==> config.mk <==
export PLATFORM = ihp-sg13g2
export DESIGN_NAME = pc_tx_resp_flat
export DESIGN_NICKNAME = d
export VERILOG_FILES = /design/src/rtl/pc_link_pkg.sv /design/src/rtl/pc_tx_resp_if.sv /design/src/rtl/pc_tx_byte_mux.sv /design/src/rtl/pc_tx_resp.sv /design/src/flat_wrapper.sv
export SDC_FILE = /design/constraint.sdc
export NUM_CORES = 1
export LEC_CHECK = 0
export BUFFER_PORTS_ARGS = -buffer_cell sg13g2_buf_2
export CAP_MARGIN = 20
export CORE_MARGIN = 20
export CORE_UTILIZATION = 30
export DETAILED_ROUTE_END_ITERATION = 6
export PLACE_DENSITY = 0.49
export SLEW_MARGIN = 20
export SYNTH_ARGS = -nofsm -noshare
export SYNTH_HDL_FRONTEND = slang
export SYNTH_SLANG_ARGS = --single-unit
==> constraint.sdc <==
create_clock -name clk_sys -period 7.06 [get_ports clk_sys]
set_input_delay 1.412 -clock clk_sys [delete_from_list [all_inputs] [get_ports clk_sys]]
set_output_delay 1.412 -clock clk_sys [all_outputs]
set_load 0.02 [all_outputs]
==> src/rtl/pc_link_pkg.sv <==
// pc_link_pkg: framing constants, type codes, info-word layout and TX FSM states for the PC link
package pc_link_pkg;
  localparam logic [15:0] SYNC_WORD = 16'hEB90;
  localparam logic [15:0] TAIL_WORD = 16'h09D7;
  localparam logic [15:0] TYPE_INST = 16'h000A;
  localparam logic [15:0] TYPE_INTER = 16'h0008;
  localparam int OVERHEAD = 13;
  localparam int INFO_TYPE_LSB = 56;
  localparam int INFO_ADDR_LSB = 40;
  localparam int INFO_LEN_LSB = 0;
  typedef enum logic [1:0] {S_IDLE, S_REQ, S_WRITE, S_DONE} tx_state_t;
  function automatic logic [71:0] info_word(logic [15:0] t, logic [11:0] a, logic [31:0] l);
    return (72'(t) << INFO_TYPE_LSB) | (72'(a) << INFO_ADDR_LSB) | (72'(l) << INFO_LEN_LSB);
  endfunction
endpackage

==> src/rtl/pc_tx_resp_if.sv <==
// pc_tx_resp_if: frame-data BRAM write port and frame-info FIFO push port
interface pc_tx_resp_if;
  logic fdram_wr_req;
  logic fdram_wr_ack;
  logic fdram_wr_done;
  logic fdram_wr_en;
  logic [11:0] fdram_wr_addr;
  logic [7:0] fdram_wr_data;
  logic fififo_wr_en;
  logic [71:0] fififo_wr_data;
  logic fififo_full;
  modport master (
    output fdram_wr_req, fdram_wr_done, fdram_wr_en, fdram_wr_addr, fdram_wr_data, fififo_wr_en, fififo_wr_data,
    input fdram_wr_ack, fififo_full
  );
  modport slave (
    input fdram_wr_req, fdram_wr_done, fdram_wr_en, fdram_wr_addr, fdram_wr_data, fififo_wr_en, fififo_wr_data,
    output fdram_wr_ack, fififo_full
  );
endinterface

==> src/rtl/pc_tx_byte_mux.sv <==
// pc_tx_byte_mux: selects the frame byte at a given index from the snapshotted frame fields
module pc_tx_byte_mux
  import pc_link_pkg::*;
(
  input  logic [15:0] ftype,
  input  logic [4:0]  flen,
  input  logic [15:0] seq,
  input  logic [47:0] fpay,
  input  logic [4:0]  idx,
  input  logic [7:0]  csum,
  output logic [7:0]  frame_byte
);
  logic [79:0] hdr_sh;
  logic [47:0] pay_sh;
  logic [4:0] pidx;
  always_comb begin
    pidx = idx - 5'd10;
    hdr_sh = {SYNC_WORD, ftype, 27'h0, flen, seq} << {idx, 3'b000};
    pay_sh = fpay << {pidx, 3'b000};
    frame_byte = idx == flen - 5'd1 ? TAIL_WORD[7:0] :
                 idx == flen - 5'd2 ? TAIL_WORD[15:8] :
                 idx == flen - 5'd3 ? csum :
                 idx >= 5'd10 ? pay_sh[47:40] : hdr_sh[79:72];
  end
endmodule

==> src/rtl/pc_tx_resp.sv <==
// pc_tx_resp: frames captured INST/INTER responses into the TX BRAM ring and pushes an info word per frame
// Optional PC_TX_SEQ_EN: places a 16-bit running sequence number in frame bytes 8-9.
module pc_tx_resp
  import pc_link_pkg::*;
#(
  parameter int U_DLY = 1
) (
  input  logic        clk_sys,
  input  logic        rst,
  input  logic [15:0] inst_resp_data,
  input  logic        inst_resp_data_valid,
  input  logic [15:0] inter_rd_addr,
  input  logic [31:0] inter_rd_data,
  input  logic        inter_rd_valid,
  pc_tx_resp_if.master tx,
  output logic        tx_drop
);
  tx_state_t state, state_nxt;
  logic inst_pend, inter_pend, take_inst, take_inter;
  logic [15:0] inst_d, inter_a, ftype, seq;
  logic [31:0] inter_d;
  logic [47:0] fpay;
  logic [4:0] flen, idx;
  logic [7:0] csum, byte_d;
  logic [11:0] wptr;
  logic unused_dly;
  assign unused_dly = U_DLY != 0;
  assign take_inst = state == S_IDLE && inst_pend && !tx.fififo_full;
  assign take_inter = state == S_IDLE && !inst_pend && inter_pend && !tx.fififo_full;
  always_ff @(posedge clk_sys)
    if (rst) state <= S_IDLE;
    else state <= state_nxt;
  always_comb begin
    state_nxt = state == S_IDLE ? (take_inst || take_inter ? S_REQ : S_IDLE) :
                state == S_REQ ? (tx.fdram_wr_ack ? S_WRITE : S_REQ) :
                state == S_WRITE ? (idx == flen - 5'd1 ? S_DONE : S_WRITE) : S_IDLE;
    tx.fdram_wr_req = state == S_REQ;
    tx.fdram_wr_en = state == S_WRITE;
    tx.fdram_wr_addr = tx.fdram_wr_en ? wptr + 12'(idx) : 12'h0;
    tx.fdram_wr_data = tx.fdram_wr_en ? byte_d : 8'h0;
    tx.fdram_wr_done = state == S_DONE;
    tx.fififo_wr_en = state == S_DONE;
    tx.fififo_wr_data = state == S_DONE ? info_word(ftype, wptr, 32'(flen)) : 72'h0;
  end
  // A strobe landing on the same edge as its slot's snapshot becomes a fresh pending entry, not a drop
  always_ff @(posedge clk_sys)
    if (rst) begin
      inst_pend <= 1'b0;
      inter_pend <= 1'b0;
      tx_drop <= 1'b0;
      wptr <= 12'h0;
      idx <= 5'd0;
      csum <= 8'h0;
    end else begin
      inst_pend <= inst_resp_data_valid | (inst_pend & ~take_inst);
      inter_pend <= inter_rd_valid | (inter_pend & ~take_inter);
      tx_drop <= (inst_resp_data_valid & inst_pend & ~take_inst) | (inter_rd_valid & inter_pend & ~take_inter);
      if (inst_resp_data_valid) inst_d <= inst_resp_data;
      if (inter_rd_valid) begin
        inter_a <= inter_rd_addr;
        inter_d <= inter_rd_data;
      end
      if (take_inst || take_inter) begin
        ftype <= take_inst ? TYPE_INST : TYPE_INTER;
        flen <= take_inst ? 5'(OVERHEAD + 2) : 5'(OVERHEAD + 6);
        fpay <= take_inst ? {inst_d, 32'h0} : {inter_a, inter_d};
      end
      idx <= state == S_WRITE ? idx + 5'd1 : 5'd0;
      csum <= state != S_WRITE ? 8'h0 : idx >= 5'd2 && idx <= flen - 5'd4 ? csum + byte_d : csum;
      if (state == S_DONE) wptr <= wptr + 12'(flen);
    end
`ifdef PC_TX_SEQ_EN
  always_ff @(posedge clk_sys)
    if (rst) seq <= 16'h0;
    else if (state == S_DONE) seq <= seq + 16'd1;
`else
  assign seq = 16'h0;
`endif
  pc_tx_byte_mux u_mux (
    .ftype(ftype),
    .flen(flen),
    .seq(seq),
    .fpay(fpay),
    .idx(idx),
    .csum(csum),
    .frame_byte(byte_d)
  );
endmodule

==> src/flat_wrapper.sv <==
// flat-port wrapper written by rule: the top's interface ports become plain ports
module pc_tx_resp_flat import pc_link_pkg::*;
#(
  parameter int U_DLY = 1
)
  (clk_sys, rst, inst_resp_data, inst_resp_data_valid, inter_rd_addr, inter_rd_data, inter_rd_valid, tx_drop, tx_fdram_wr_req, tx_fdram_wr_done, tx_fdram_wr_en, tx_fdram_wr_addr, tx_fdram_wr_data, tx_fififo_wr_en, tx_fififo_wr_data, tx_fdram_wr_ack, tx_fififo_full);
  pc_tx_resp_if tx_i ();
  input  logic clk_sys;
  input  logic rst;
  input  logic [15:0] inst_resp_data;
  input  logic inst_resp_data_valid;
  input  logic [15:0] inter_rd_addr;
  input  logic [31:0] inter_rd_data;
  input  logic inter_rd_valid;
  output logic tx_drop;
  output wire logic [$bits(tx_i.fdram_wr_req)-1:0] tx_fdram_wr_req;
  output wire logic [$bits(tx_i.fdram_wr_done)-1:0] tx_fdram_wr_done;
  output wire logic [$bits(tx_i.fdram_wr_en)-1:0] tx_fdram_wr_en;
  output wire logic [$bits(tx_i.fdram_wr_addr)-1:0] tx_fdram_wr_addr;
  output wire logic [$bits(tx_i.fdram_wr_data)-1:0] tx_fdram_wr_data;
  output wire logic [$bits(tx_i.fififo_wr_en)-1:0] tx_fififo_wr_en;
  output wire logic [$bits(tx_i.fififo_wr_data)-1:0] tx_fififo_wr_data;
  input wire logic [$bits(tx_i.fdram_wr_ack)-1:0] tx_fdram_wr_ack;
  input wire logic [$bits(tx_i.fififo_full)-1:0] tx_fififo_full;
  assign tx_fdram_wr_req = tx_i.fdram_wr_req;
  assign tx_fdram_wr_done = tx_i.fdram_wr_done;
  assign tx_fdram_wr_en = tx_i.fdram_wr_en;
  assign tx_fdram_wr_addr = tx_i.fdram_wr_addr;
  assign tx_fdram_wr_data = tx_i.fdram_wr_data;
  assign tx_fififo_wr_en = tx_i.fififo_wr_en;
  assign tx_fififo_wr_data = tx_i.fififo_wr_data;
  assign tx_i.fdram_wr_ack = tx_fdram_wr_ack;
  assign tx_i.fififo_full = tx_fififo_full;
  pc_tx_resp #(.U_DLY(U_DLY)) u_core (.clk_sys(clk_sys), .rst(rst), .inst_resp_data(inst_resp_data), .inst_resp_data_valid(inst_resp_data_valid), .inter_rd_addr(inter_rd_addr), .inter_rd_data(inter_rd_data), .inter_rd_valid(inter_rd_valid), .tx(tx_i), .tx_drop(tx_drop));
endmodule
======== Yosys cells after proc, flatten, opt, wreduce, memory -nomap -nowiden ========
Index checks and enable logic that the tools add are counted.
storage, ports and cells
  bits in registers ....................... 163
  input port bits ......................... 70
  output and inout port bits .............. 97
  word-level logic and storage cells ...... 81
cells by class
  add/sub/neg operators ................... 9
  magnitude comparators ................... 3
  equality and inequality tests ........... 7
  shifts and indexed selects .............. 2
  muxes and demuxes ....................... 16
  bitwise logic cells ..................... 15
  reduce and logical (&&, ||, !) cells .... 15
operators by type and width
  kind                 count
  $shl 80x8->80        1
  $mux 72              1
  $or 72x5->72         1
  $or 72x52->72        1
  $mux 48              1
  $shl 48x8->48        1
  $mux 8               5
  $add 12x5->12        2
  $eq 5x5->1           3
  $mux 12              1
  $mux 2               5
  $sub 5x2->5 const B  2
  $add 8x8->8          1
  $and 1x1->1          6
  $logic_and 1x1->1    6
  $reduce_and 2->1     3
  $add 5x1->5 const B  1
  $ge 5x2->1 const B   1
  $ge 5x4->1 const B   1
  $le 5x5->1           1
  $mux 5               1
  $sub 5x1->5 const B  1
  $sub 5x3->5 const B  1
  $sub 5x4->5 const B  1
  other kinds (10)     19

======== Depth between registers and ports, before layout ========
Gate-level depths: netlist of the first run.
  word-level depth ........................ 7
  mapped depth ............................ 15
  depth with buffers taken out ............ 12

======== Cells and area by module ========
A second synthesis of the first run with hierarchy kept.
unflattened totals
  cells, all modules ...................... 909
  area, all modules ....................... 15222.1 sq um
by module, submodules not included
  module          times used  cells an instance  area each (sq um)  sequential area each (sq um)
  pc_tx_resp      1           730                13050.8            7054.4
  pc_tx_byte_mux  1           179                2171.3             0.0

======== Least setup slack after synthesis of the first run ========
OpenSTA, ideal clock, no wires.
  path type ............................... flip-flop to output port
  start point ............................. reg u_core.idx[0]
  end point ............................... out tx_fdram_wr_addr[11]
  arrival ................................. 1.922 ns
  required time ........................... 5.648 ns
  path slack .............................. 3.726 ns
  stages on the path, launching flop included .. 16
  path through ............................ dfrbpq_1 -> buf_4 -> buf_8 -> buf_4 -> nand2_1 -> o21ai_1 -> a21oi_1 -> nor2_1 -> a21oi_1 -> nor2_1 -> a21o_1 -> o21ai_1 -> nor2_1 -> nand4_1 -> xor2_1 -> nor2_1
on the way
  cells in the longest elaborated chain, start to end .. 2
ends and longest elaborated chain
  item                    RTL line            source
  start, declared         pc_tx_resp.sv:23    logic [4:0] flen, idx;
  start signal, assigned  pc_tx_resp.sv:68    idx <= state == S_WRITE ? idx + 5'd1 : 5'd0;
  $add 12x5->12           pc_tx_resp.sv:39    tx.fdram_wr_addr = tx.fdram_wr_en ? wptr + 12'(idx) : 12'h0;
  $mux 12                 pc_tx_resp.sv:39
  end, declared           flat_wrapper.sv:19  output wire logic [$bits(tx_i.fdram_wr_addr)-1:0] tx_fdram_wr_addr;
No other way between the ends.

======== Worst setup path in the final report of the first run ========
  start point ............................. reg u_core.idx[1]
  end point ............................... out tx_fdram_wr_data[1]
on the way
  cells in the longest elaborated chain, start to end .. 7
  elaborated cells between the ends (all ways) .. 12
  classes of those cells .................. 1 x add/sub; 1 x order compare; 3 x eq/ne; 2 x shift; 5 x mux
ends and longest elaborated chain
  item           RTL line              source
  $sub 5x4->5    pc_tx_byte_mux.sv:17  pidx = idx - 5'd10;
  $shl 48x8->48  pc_tx_byte_mux.sv:19  pay_sh = fpay << {pidx, 3'b000};
  $mux 8         pc_tx_byte_mux.sv:23  idx >= 5'd10 ? pay_sh[47:40] : hdr_sh[79:72];
  $mux 8         pc_tx_byte_mux.sv:22  idx == flen - 5'd3 ? csum :
  $mux 8         pc_tx_byte_mux.sv:21  idx == flen - 5'd2 ? TAIL_WORD[15:8] :
  $mux 8 *       pc_tx_byte_mux.sv:20  frame_byte = idx == flen - 5'd1 ? TAIL_WORD[7:0] :
  $mux 8 *       pc_tx_resp.sv:40      tx.fdram_wr_data = tx.fdram_wr_en ? byte_d : 8'h0;
  end, declared  flat_wrapper.sv:20    output wire logic [$bits(tx_i.fdram_wr_data)-1:0] tx_fdram_wr_data;
Mark *: on every way between the ends. The rest lies on a longest branch, timed or not.

==> metrics.log, run 1 <==
[metrics] global route overflow: 0
[metrics] total half-perimeter wirelength after legalization and detailed placement: 23.2 mm
[metrics] IR drop worst, VDD: 0.00532 V
[metrics] critical path endpoint: tx_fdram_wr_data[1]
[metrics] count of buffers from port buffering: 113
[metrics] core box area: 0.0470 mm2
[metrics] Die Ht: 258 um
[metrics] Row Count: 57
[metrics] sum of negative setup slack: 0 ps
[metrics] number of warnings reported in the yosys synthesis log: 1
[metrics] number of buffers inserted by post-CTS setup repair: 0
[metrics] CTS tree: built
[metrics] Total Power: 2.51 mW
[metrics] worst setup slack after layout: 3260 ps
[metrics] number of inserted diodes: 0
[metrics] area of the die: 0.0666 mm2
[metrics] count of final setup violators: 0
[metrics] Syn Area/Cell: 17.1 um2
[metrics] Horiz. Die Dim: 258 um
[metrics] main flop type after synthesis: sg13g2_dfrbpq_1
[metrics] Global Route Usage Sum: 5.83%
[metrics] pin count of the biggest net entering global routing: 17
[metrics] H-tree Lvls: 5
[metrics] final cell utilization of the core: 37.7%
[metrics] DR iter-0 viols: 204
[metrics] share of the yosys chip area belonging to registers: 49.4%
[metrics] crit path time final: 3800 ps
[metrics] origin of the critical flop-to-flop path: u_core.idx[1]
[metrics] maximum fanout along the worst path: 8
[metrics] Power Dens Cells: 142 mW/mm2
[metrics] routed vias: 5844
[metrics] violations in the final reports: max-fanout violations
[metrics] endpoint type of the worst setup path: output port
[metrics] post-synth design cell area: 0.0143 mm2
[metrics] data required time at the worst endpoint: 5650 ps
[metrics] max-capacitance violation count: 0
[metrics] number of detailed-route iterations in the first pass: 4
[metrics] worst slack on hold paths: 297 ps
[metrics] Crit. Startpoint: u_core.idx[1]
[metrics] Metal2 layer wirelength in the final routing: 15.6 mm
[metrics] hold-fix buffer count after cts: 0
[metrics] routed wl Metal4: 178 um
[metrics] Post-CTS Resized: 0
[metrics] boundary pin count: 167
[metrics] routed via count divided by cell count: 5.08
[metrics] worst min-delay path category: register to register
[metrics] #FFs+latches synth: 144
[metrics] first-pass GRT wire length: 44.1 mm
[metrics] count of cell types in the netlist: 37
[metrics] routed wirelength normalized by instance count: 25.7 um
[metrics] clock network latency to the later pin of the worst-skew pair: 370 ps
[metrics] Worst Path Class, Setup: register to output port
[metrics] total number of nets in the final design: 1206
[metrics] Net Sw Power: 0.478 mW
[metrics] commonest cells after routing, fill and taps aside: 144 x sg13g2_dfrbpq_1, 144 x sg13g2_tiehi, 114 x sg13g2_buf_2
[metrics] Gate Count Post-Synth: 836
[metrics] starting density of the core: 30.4%
[metrics] Final Max Slew Viols: 0
[metrics] Relative slew margins: 79.8%
[metrics] share of final-layout standard cells stronger than drive strength 1: 14.8%
[metrics] maximum buffer depth of the clock tree: 3
[metrics] launching element type of the critical path: register
[metrics] clock transition at the registers of the reported paths: 30 ps
[metrics] number of sinks handled by clock tree synthesis: 144
[metrics] via count of the first global-routing pass: 6460
[metrics] share of power burned in registers: 51.8%
[metrics] number of endpoints with negative hold slack in the final report: 0
[metrics] max-fanout violation count: 1
[metrics] Fmax: 263 MHz
[metrics] final routed wirelength across all metal layers: 29.6 mm
[metrics] cts bufs inserted: 49
[metrics] depth of the worst register-to-register path: 16
[metrics] status: finished, violations left
[metrics] Reg2Reg Capture Point: u_core.csum[7]
[metrics] DRC: 0
[metrics] area delta synth->final: 24.0%
[metrics] crit path DAT: 2390 ps
[metrics] number of nets with antenna violations after detailed routing: 0
[metrics] Worst Clk Skew: 16.1 ps
[metrics] combinational share of power: 8.9%
[metrics] worst reg-to-reg setup slack: 3740 ps
[metrics] clock share of power: 39.2%
[metrics] Clock Tree Root: sg13g2_buf_8
[metrics] pin slew with the least headroom to its limit: 508 ps
[metrics] unrepaired setup endpoints after global routing: false
[metrics] internal power component: 2.03 mW
[metrics] final period utilization: 53.8%
[metrics] reported leakage power: 1910 nW
[metrics] launch instance of the worst min-delay path: u_core.fpay[45]
[metrics] number of antenna violations at the first check in global routing: 0
[metrics] WL Metal3: 13.8 mm
[metrics] gp weighted congestion: 0.509
[metrics] inserted tap cell count: 0
[metrics] Place WS: 3650 ps
[metrics] switching portion of total power: 19.0%
==> kinds of logic after synthesis <==
logic type | synth area share [%]
simple gates | 15.6
buf+inv | 9.15
flops | 49.4
compound gates | 10.2
mux | 11.5
xor+xnor | 4.07
other cells | 0.102
==> metal layers <==
metal	vias up	part of all wire, %	track usage (%)
Metal1	3310	-	-
Metal2	2499	53	13.6
Metal3	35	47	10.0
Metal4	0	0.60	0
Metal5	-	0	0
==> synth_stat cells, drive strengths merged (13+ instances only) <==
library cell / count / area share (%)
mux2: 74 / 9.4
nand2: 57 / 2.9
inv: 47 / 1.8
buf: 120 / 7.3
nor2b: 25 / 1.6
and2: 28 / 1.8
a21oi: 25 / 1.6
a22oi: 57 / 4.3
nand3: 14 / 0.89
dfrbpq: 144 / 49
nor2: 81 / 4.1
xnor2: 22 / 2.2
xor2: 18 / 1.8
nand2b: 13 / 0.83
o21ai: 47 / 3.0
==> cell type report <==
type                    count  area (um2)
clock buffers              49        1500
clock inverters            16        87.1
fillers                  3035       29200
inverters                  47         261
multi-input cells         523        5900
flip-flops and latches    144        7050
tie cells                 197        1430
repair buffers            174        1470
==> flip-flops by register name, summed over array words and instances, names as in the netlist <==
register,flops
u_core.fpay,48
u_core.inter_d,32
u_core.inst_d,16
u_core.inter_a,16
u_core.wptr,12
u_core.csum,8
u_core.idx,5
u_core.flen,2
u_core.state,2
u_core.inst_pend,1
u_core.inter_pend,1
u_core.tx_drop,1
==> power groups by stage <==
stage	combinational, mW	sequential (mW)	clock (mW)
floorplan	0.185	1.29	0
global placement	0.222	1.32	0
detailed placement	0.224	1.32	0
CTS	0.225	1.31	1.00
global route	0.254	1.32	1.04
finish	0.225	1.30	0.986
==> metrics by stage <==
stage	cell area, um2	instances
after floorplan	15700	1031
after global placement	16100	1085
final	17700	1150
after global routing	17700	1150
after CTS	17700	1150
after detailed placement	16100	1085
==> how the worst min path moves through the flow <==
stage / endpoint / slack (ps) / depth (start not counted)
CTS: u_core.fpay[45] / 300 / 2
global route: u_core.fpay[45] / 310 / 2
detailed placement: u_core.fpay[45] / 290 / 2
global placement: u_core.fpay[33] / 290 / 2
finish: u_core.fpay[45] / 300 / 2
floorplan: u_core.fpay[35] / 260 / 2
==> worst max-delay path, stage by stage, from the launching register on <==
cell	delay, ps
sg13g2_dfrbpq_1	230
sg13g2_buf_1	190
sg13g2_buf_1	180
sg13g2_buf_1	210
sg13g2_buf_1	260
sg13g2_mux4_1	290
sg13g2_and3_1	100
sg13g2_a221oi_1	160
sg13g2_and2_1	150
sg13g2_nor2_1	60
sg13g2_and2_1	80
sg13g2_buf_2	90
(Power assumes the default switching activity.)
==> run 2: changes to the inputs <==
clock period = 3.62 ns   (was 7.06 ns; I/O delays follow)
==> metrics.log, run 2 (synthesis gave the netlist of run 1 again) <==
[metrics] H-tree Lvls: 5 (unchanged)
[metrics] number of nets with antenna violations after detailed routing: 0 (unchanged)
[metrics] via count of the first global-routing pass: 6384 (-1.2%)
[metrics] Power Dens Cells: 276 mW/mm2 (+94%)
[metrics] Metal2 layer wirelength in the final routing: 15.1 mm (-3.3%)
[metrics] Final Max Slew Viols: 0 (unchanged)
[metrics] Die Ht: 258 um (unchanged)
[metrics] Placement Cell Area: 0.0161 mm2 (+0.10%)
[metrics] number of buffers inserted by post-CTS setup repair: 0 (unchanged)
[metrics] clock network latency to the later pin of the worst-skew pair: 370 ps (about the same)
[metrics] Row Count: 57 (unchanged)
[metrics] Worst Path Class, Setup: register to output port
[metrics] DRC: 0 (unchanged)
[metrics] first-pass GRT wire length: 43.8 mm (-0.57%)
[metrics] status: finished, violations left
[metrics] boundary pin count: 167 (unchanged)
[metrics] global route overflow: 0 (unchanged)
[metrics] final cell utilization of the core: 37.8% (about the same)
[metrics] Worst Clk Skew: 5.90 ps (-10.2 ps)
[metrics] number of detailed-route iterations in the first pass: 4 (unchanged)
[metrics] number of sinks handled by clock tree synthesis: 144 (unchanged)
[metrics] commonest cells after routing, fill and taps aside: 144 x sg13g2_dfrbpq_1, 144 x sg13g2_tiehi, 115 x sg13g2_buf_2
[metrics] number of flip-flops under the largest register name: 48 (unchanged)
[metrics] clock transition at the registers of the reported paths: 30 ps (about the same)
[metrics] Post-CTS Resized: 0 (unchanged)
[metrics] number of placed instances with taps included: 1086 (+0.092%)
[metrics] cts bufs inserted: 49 (unchanged)
[metrics] sum of negative setup slack: 0 ps (unchanged)
[metrics] routed wl Metal4: 204 um (+15%)
[metrics] max-fanout violation count: 1 (unchanged)
[metrics] Global Route Usage Sum: 5.78% (-0.055 points)
[metrics] Horiz. Die Dim: 258 um (unchanged)
[metrics] routed vias: 5920 (+1.3%)
[metrics] starting density of the core: 30.4% (unchanged)
[metrics] total number of nets in the final design: 1207 (+0.083%)
[metrics] routed wirelength normalized by instance count: 25.3 um (-1.9%)
[metrics] maximum fanout along the worst path: 7 (-1)
[metrics] final routed wirelength across all metal layers: 29.1 mm (-1.8%)
[metrics] number of antenna violations at the first check in global routing: 0 (unchanged)
[metrics] crit path time final: 3090 ps
[metrics] max-capacitance violation count: 0 (unchanged)
[metrics] final period utilization: 85.4%
[metrics] worst slack on hold paths: 289 ps (-7.95 ps)
[metrics] area delta synth->final: 24.1% (about the same)
[metrics] area of the die: 0.0666 mm2 (unchanged)
[metrics] reported leakage power: 1910 nW (about the same)
[metrics] crit path DAT: 2370 ps (-20 ps)
[metrics] maximum buffer depth of the clock tree: 3 (unchanged)
[metrics] endpoint type of the worst setup path: output port
[metrics] number of filler cells placed in the layout: 3027 (-0.26%)
[metrics] Clock Tree Root: sg13g2_buf_8
[metrics] Total Power: 4.89 mW (+94%)
[metrics] violations in the final reports: max-fanout violations
[metrics] Place WS: 914 ps (-2730 ps)
[metrics] Relative slew margins: 79.9% (+0.18 points)
[metrics] Layout Cell Area excl Fill: 0.0177 mm2 (about the same)
[metrics] register with the most flip-flops: u_core.fpay
[metrics] WL Metal3: 13.8 mm (-0.29%)
[metrics] number of inserted diodes: 0 (unchanged)
[metrics] number of endpoints with negative hold slack in the final report: 0 (unchanged)
[metrics] gp weighted congestion: 0.510 (+0.16%)
[metrics] core box area: 0.0470 mm2 (unchanged)
[metrics] DR iter-0 viols: 178 (-13%)
[metrics] count of buffers from port buffering: 113 (unchanged)
[metrics] Fmax: 323 MHz
[metrics] routed via count divided by cell count: 5.14 (+1.2%)
[metrics] IR drop worst, VDD: 0.00987 V (+86%)
[metrics] final instance count without filler cells: 1151 (+0.087%)
[metrics] pin slew with the least headroom to its limit: 503 ps (-4.43 ps)
[metrics] leading registers by flop count: u_core.fpay: 48 flops, u_core.inter_d: 32 flops
[metrics] count of final setup violators: 0 (unchanged)
[metrics] hold-fix buffer count after cts: 0 (unchanged)
[metrics] CTS tree: built
[metrics] data required time at the worst endpoint: 2900 ps (-2750 ps)
[metrics] share of final-layout standard cells stronger than drive strength 1: 14.9% (+0.16 points)
[metrics] pin count of the biggest net entering global routing: 17 (unchanged)
[metrics] unrepaired setup endpoints after global routing: false
[metrics] worst setup slack after layout: 529 ps (-2730 ps)
[metrics] launching element type of the critical path: register
[metrics] inserted tap cell count: 0 (unchanged)
[metrics] total half-perimeter wirelength after legalization and detailed placement: 23.1 mm (-0.56%)
[metrics] worst min-delay path category: register to register
==> run 2: cell count changes in the layout (fill, tap and decap cells not counted), sizes merged <==
| cell | previous run | this run |
|---|---|---|
| buf | 223 | 224 |
==> run 2: where the power goes <==
group	switching, mW	internal (mW)	total, mW
sequential	0.100	2.44	2.54
clock	0.583	1.32	1.91
combinational	0.232	0.205	0.437
==> run 2: worst paths after layout <==
check             slack (ps)              endpoint  cells after the start            start
setup / recovery         530  tx_fdram_wr_addr[11]                     13   u_core.wptr[0]
hold / removal           290       u_core.fpay[35]                      2  u_core.fpay[35]
setup reg to reg         850        u_core.csum[7]                     13    u_core.idx[2]
hold reg to reg          290       u_core.fpay[35]                      2  u_core.fpay[35]
==> run 2: layout make-up <==
cell class / count / area [um2] / area share [%]
flip-flops and latches: 144 / 7050 / 39.8
multi-input cells: 523 / 5900 / 33.3
clock buffers: 49 / 1500 / 8.49
repair buffers: 175 / 1490 / 8.38
tie cells: 197 / 1430 / 8.07
inverters: 47 / 261 / 1.47
clock inverters: 16 / 87.1 / 0.491
==> run 2: routing by layer <==
layer	part of all wire, %	global-route usage [%]	up-vias
Metal5	0	0	-
Metal4	0.70	0.0328	0
Metal3	47	9.96	46
Metal2	52	13.4	2565
Metal1	-	-	3309
==> run 2: worst max-delay path: stages, from the launching register on <==
cell and delay (ps):
sg13g2_dfrbpq_1 270, sg13g2_nand2_1 120, sg13g2_o21ai_1 200, sg13g2_a21oi_1 100, sg13g2_nor2_1 130, sg13g2_a21oi_1 100, sg13g2_nor2_1 140, sg13g2_a21o_1 140
sg13g2_o21ai_1 120, sg13g2_nor2_1 190, sg13g2_nand4_1 170, sg13g2_xor2_1 130, sg13g2_nor2_1 70, sg13g2_buf_2 110
==> run 3: changes to the inputs <==
ABC_AREA = 1   (was not set)
==> metrics.log, run 3 <==
[metrics] status: finished, violations left
[metrics] violations in the final reports: max-fanout violations
[metrics] leading registers by flop count: u_core.fpay: 48 flops, u_core.inter_d: 32 flops
[metrics] Top Family by Delay on Critical Path: simple AND/OR/NAND/NOR gates
[metrics] clock transition at the registers of the reported paths: 30 ps (about the same)
[metrics] pin slew with the least headroom to its limit: 386 ps (-117 ps)
[metrics] routed vias: 5805 (-1.9%)
[metrics] routed via count divided by cell count: 4.92 (-4.4%)
[metrics] Worst Path Class, Setup: register to output port
[metrics] worst min-delay path category: register to register
[metrics] Total Power: 4.96 mW (+1.5%)
[metrics] post-synth design cell area: 0.0137 mm2 (-4.3%)
[metrics] endpoint type of the worst setup path: output port
[metrics] cts bufs inserted: 49 (unchanged)
[metrics] CTS tree: built
[metrics] count of cell types in the netlist: 32 (-14%)
[metrics] #FFs+latches synth: 144 (unchanged)
[metrics] share of the yosys chip area belonging to registers: 51.6% (+2.2 points)
[metrics] register with the most flip-flops: u_core.fpay
[metrics] Syn Area/Cell: 15.9 um2 (-7.0%)
[metrics] number of antenna violations at the first check in global routing: 0 (unchanged)
[metrics] leading post-synthesis cells by instance count: 144 x sg13g2_dfrbpq_1, 91 x sg13g2_inv_1, 89 x sg13g2_nand2_1
[metrics] top cells by area in the synthesized netlist: sg13g2_dfrbpq_1 52%, sg13g2_mux2_1 7.2%, sg13g2_o21ai_1 5.4%
[metrics] count of final setup violators: 0 (unchanged)
[metrics] Power Dens Cells: 290 mW/mm2 (+5.1%)
[metrics] Worst Clk Skew: 6.48 ps (+0.580 ps)
[metrics] dominant cell by count in the synthesized netlist: sg13g2_dfrbpq_1
[metrics] maximum fanout along the worst path: 7 (unchanged)
[metrics] number of sinks handled by clock tree synthesis: 144 (unchanged)
[metrics] crit path time final: 2870 ps (-220 ps)
[metrics] area of the die: 0.0642 mm2 (-3.6%)
[metrics] commonest cells after routing, fill and taps aside: 144 x sg13g2_dfrbpq_1, 144 x sg13g2_tiehi, 113 x sg13g2_buf_2
[metrics] unrepaired setup endpoints after global routing: false
[metrics] via count of the first global-routing pass: 6340 (-0.69%)
[metrics] starting density of the core: 30.8% (+0.43 points)
[metrics] maximum buffer depth of the clock tree: 3 (unchanged)
[metrics] reported leakage power: 1780 nW (-6.8%)
[metrics] boundary pin count: 167 (unchanged)
[metrics] Clock Tree Root: sg13g2_buf_8
[metrics] number of buffers inserted by post-CTS setup repair: 0 (unchanged)
[metrics] total half-perimeter wirelength after legalization and detailed placement: 23.1 mm (+0.13%)
[metrics] pin count of the biggest net entering global routing: 17 (unchanged)
[metrics] clock network latency to the later pin of the worst-skew pair: 370 ps (about the same)
[metrics] Die Ht: 253 um (-1.8%)
[metrics] WL Metal3: 13.4 mm (-2.7%)
[metrics] first-pass GRT wire length: 43.7 mm (-0.41%)
[metrics] hold-fix buffer count after cts: 0 (unchanged)
[metrics] number of flip-flops under the largest register name: 48 (unchanged)
[metrics] gp weighted congestion: 0.530 (+4.0%)
[metrics] Gate Count Post-Synth: 860 (+2.9%)
[metrics] count of buffers from port buffering: 113 (unchanged)
[metrics] area delta synth->final: 25.4%
[metrics] routed wl Metal4: 333 um (+63%)
[metrics] sum of negative setup slack: 0 ps (unchanged)
[metrics] Metal2 layer wirelength in the final routing: 14.9 mm (-1.1%)
[metrics] buffer and inverter count on the worst path: 4 (+3)
[metrics] Global Route Usage Sum: 5.94% (+0.17 points)
[metrics] number of warnings reported in the yosys synthesis log: 1 (unchanged)
[metrics] Post-CTS Resized: 0 (unchanged)
[metrics] share of final-layout standard cells stronger than drive strength 1: 18.5% (+3.5 points)
[metrics] cell type with the largest total area after synthesis: sg13g2_dfrbpq_1
[metrics] DRC: 0 (unchanged)
[metrics] routed wirelength normalized by instance count: 24.3 um (-3.9%)
[metrics] total number of nets in the final design: 1236 (+2.4%)
[metrics] final period utilization: 79.3% (-6.1 points)
[metrics] IR drop worst, VDD: 0.00385 V (-61%)
[metrics] Row Count: 55 (-3.5%)
[metrics] Horiz. Die Dim: 253 um (-1.8%)
[metrics] main flop type after synthesis: sg13g2_dfrbpq_1
[metrics] final routed wirelength across all metal layers: 28.6 mm (-1.5%)
[metrics] Final Max Slew Viols: 0 (unchanged)
[metrics] max-capacitance violation count: 0 (unchanged)
[metrics] DR iter-0 viols: 181 (+1.7%)
[metrics] Fmax: 348 MHz (+7.6%)
[metrics] H-tree Lvls: 5 (unchanged)
[metrics] launching element type of the critical path: register
[metrics] crit path DAT: 2150 ps (-220 ps)
[metrics] number of endpoints with negative hold slack in the final report: 0 (unchanged)
[metrics] global route overflow: 0 (unchanged)
[metrics] number of detailed-route iterations in the first pass: 4 (unchanged)
[metrics] critical path's largest stage delay: 260 ps (about the same)
[metrics] number of inserted diodes: 0 (unchanged)
[metrics] max-fanout violation count: 1 (unchanged)
[metrics] core box area: 0.0443 mm2 (-5.6%)
[metrics] chain of cells forming the critical path: nand2_1 > inv_1 > nand2_1 > inv_1 > a21oi_2 > a21oi_1 > nor2b_2 > inv_1 > a21oi_1 > nand2b_1 > nand2_2 > nor2_2 > nand2_2 > nor3_2 > nand2_1 > o21ai_1 > a21oi_1 > buf_2
[metrics] number of nets with antenna violations after detailed routing: 0 (unchanged)
[metrics] Yosys top cell area share: 51.6% (+2.2 points)
[metrics] slowest CP cell: sg13g2_dfrbpq_1
[metrics] inserted tap cell count: 0 (unchanged)
[metrics] Relative slew margins: 84.6% (+4.7 points)
[metrics] data required time at the worst endpoint: 2900 ps (about the same)
## run 3: changes by cell type in the layout (fill, tap and decap cells not counted), sizes merged, moves of 8 or more
cell,previous run,this run
nand2,57,113
inv,63,117
a21oi,25,62
o21ai,47,82
a22oi,57,28
and2,28,3
nor3,7,28
mux2,74,54
buf,224,207
xor2,18,6
xnor2,22,12
a221oi,8,0
mux4,8,0
## run 3: path summary, 6_finish.rpt
kind                            slack, ps              endpoint  cells after the start               start
worst max-delay path                  750  tx_fdram_wr_addr[11]                     18       u_core.idx[0]
worst min-delay path                  290       u_core.fpay[15]                      2  u_core.inter_d[15]
worst max register to register       1440        u_core.csum[7]                     25       u_core.idx[1]
worst min register to register        290       u_core.fpay[15]                      2  u_core.inter_d[15]
## run 3: routing by layer
metal	track usage (%)	vias up	share of wire, %
Metal4	0.0403	0	1.2
Metal5	0	-	0
Metal1	-	3293	-
Metal3	10.1	45	47
Metal2	14.1	2467	52
## run 3: cell type report
class | count | area (um2)
flip-flops and latches | 144 | 7050
repair buffers | 158 | 1350
clock buffers | 49 | 1500
multi-input cells | 515 | 5140
inverters | 101 | 568
clock inverters | 16 | 87.1
fillers | 2856 | 27200
tie cells | 197 | 1430
## run 3: worst reg2reg max path, stage by stage, from the launching register on
cell and delay (ps):
sg13g2_dfrbpq_1 210, sg13g2_buf_1 230, sg13g2_nand2_2 140, sg13g2_inv_2 50, sg13g2_buf_1 150, sg13g2_a22oi_1 90, sg13g2_nand2_1 70, sg13g2_nand2_1 80
sg13g2_nand2_1 50, sg13g2_nand2_1 50, sg13g2_nand2_1 60, sg13g2_nand2_2 60, sg13g2_nand2_2 40, sg13g2_xnor2_1 120, sg13g2_nand2_1 90, sg13g2_nand2_2 50
sg13g2_nand2_2 50, sg13g2_nand2_2 50, sg13g2_nand2_2 50, sg13g2_nand2_2 40, sg13g2_nand2_2 50, sg13g2_nand3_1 50, sg13g2_nand2_1 60, sg13g2_nand2_1 40
sg13g2_nor2b_2 100, sg13g2_nor2b_2 30
## run 3: power breakdown
part,switching [mW],internal (mW)
clock,0.586,1.32
sequential,0.111,2.50
combinational,0.243,0.198
## run 3: per-stage QoR
stage	cells	setup WS, ps	area (um2)	util (%)	hold slack [ps]
3_3_place_gp	1115	1170	15500	35.1	282
3_5_place_dp	1115	1130	15500	35.1	288
4_1_cts	1180	722	17100	38.7	294
5_1_grt	1180	506	17100	38.7	308
6_report	1180	748	17100	38.7	286
2_1_floorplan	1055	1350	15100	-	268
## run 3: kinds of logic (layout without fill, tap and decap cells)
family / after synthesis / after routing / share of synthesized area (%)
AO/OA/AOI/OAI: 173 / 173 / 12.0
XOR/XNOR: 18 / 18 / 1.91
buffers and inverters: 199 / 324 / 10.7
flip-flops: 144 / 144 / 51.6
multiplexers: 54 / 54 / 7.17
other: 2 / 197 / 0.106
AND/OR/NAND/NOR: 270 / 270 / 16.5
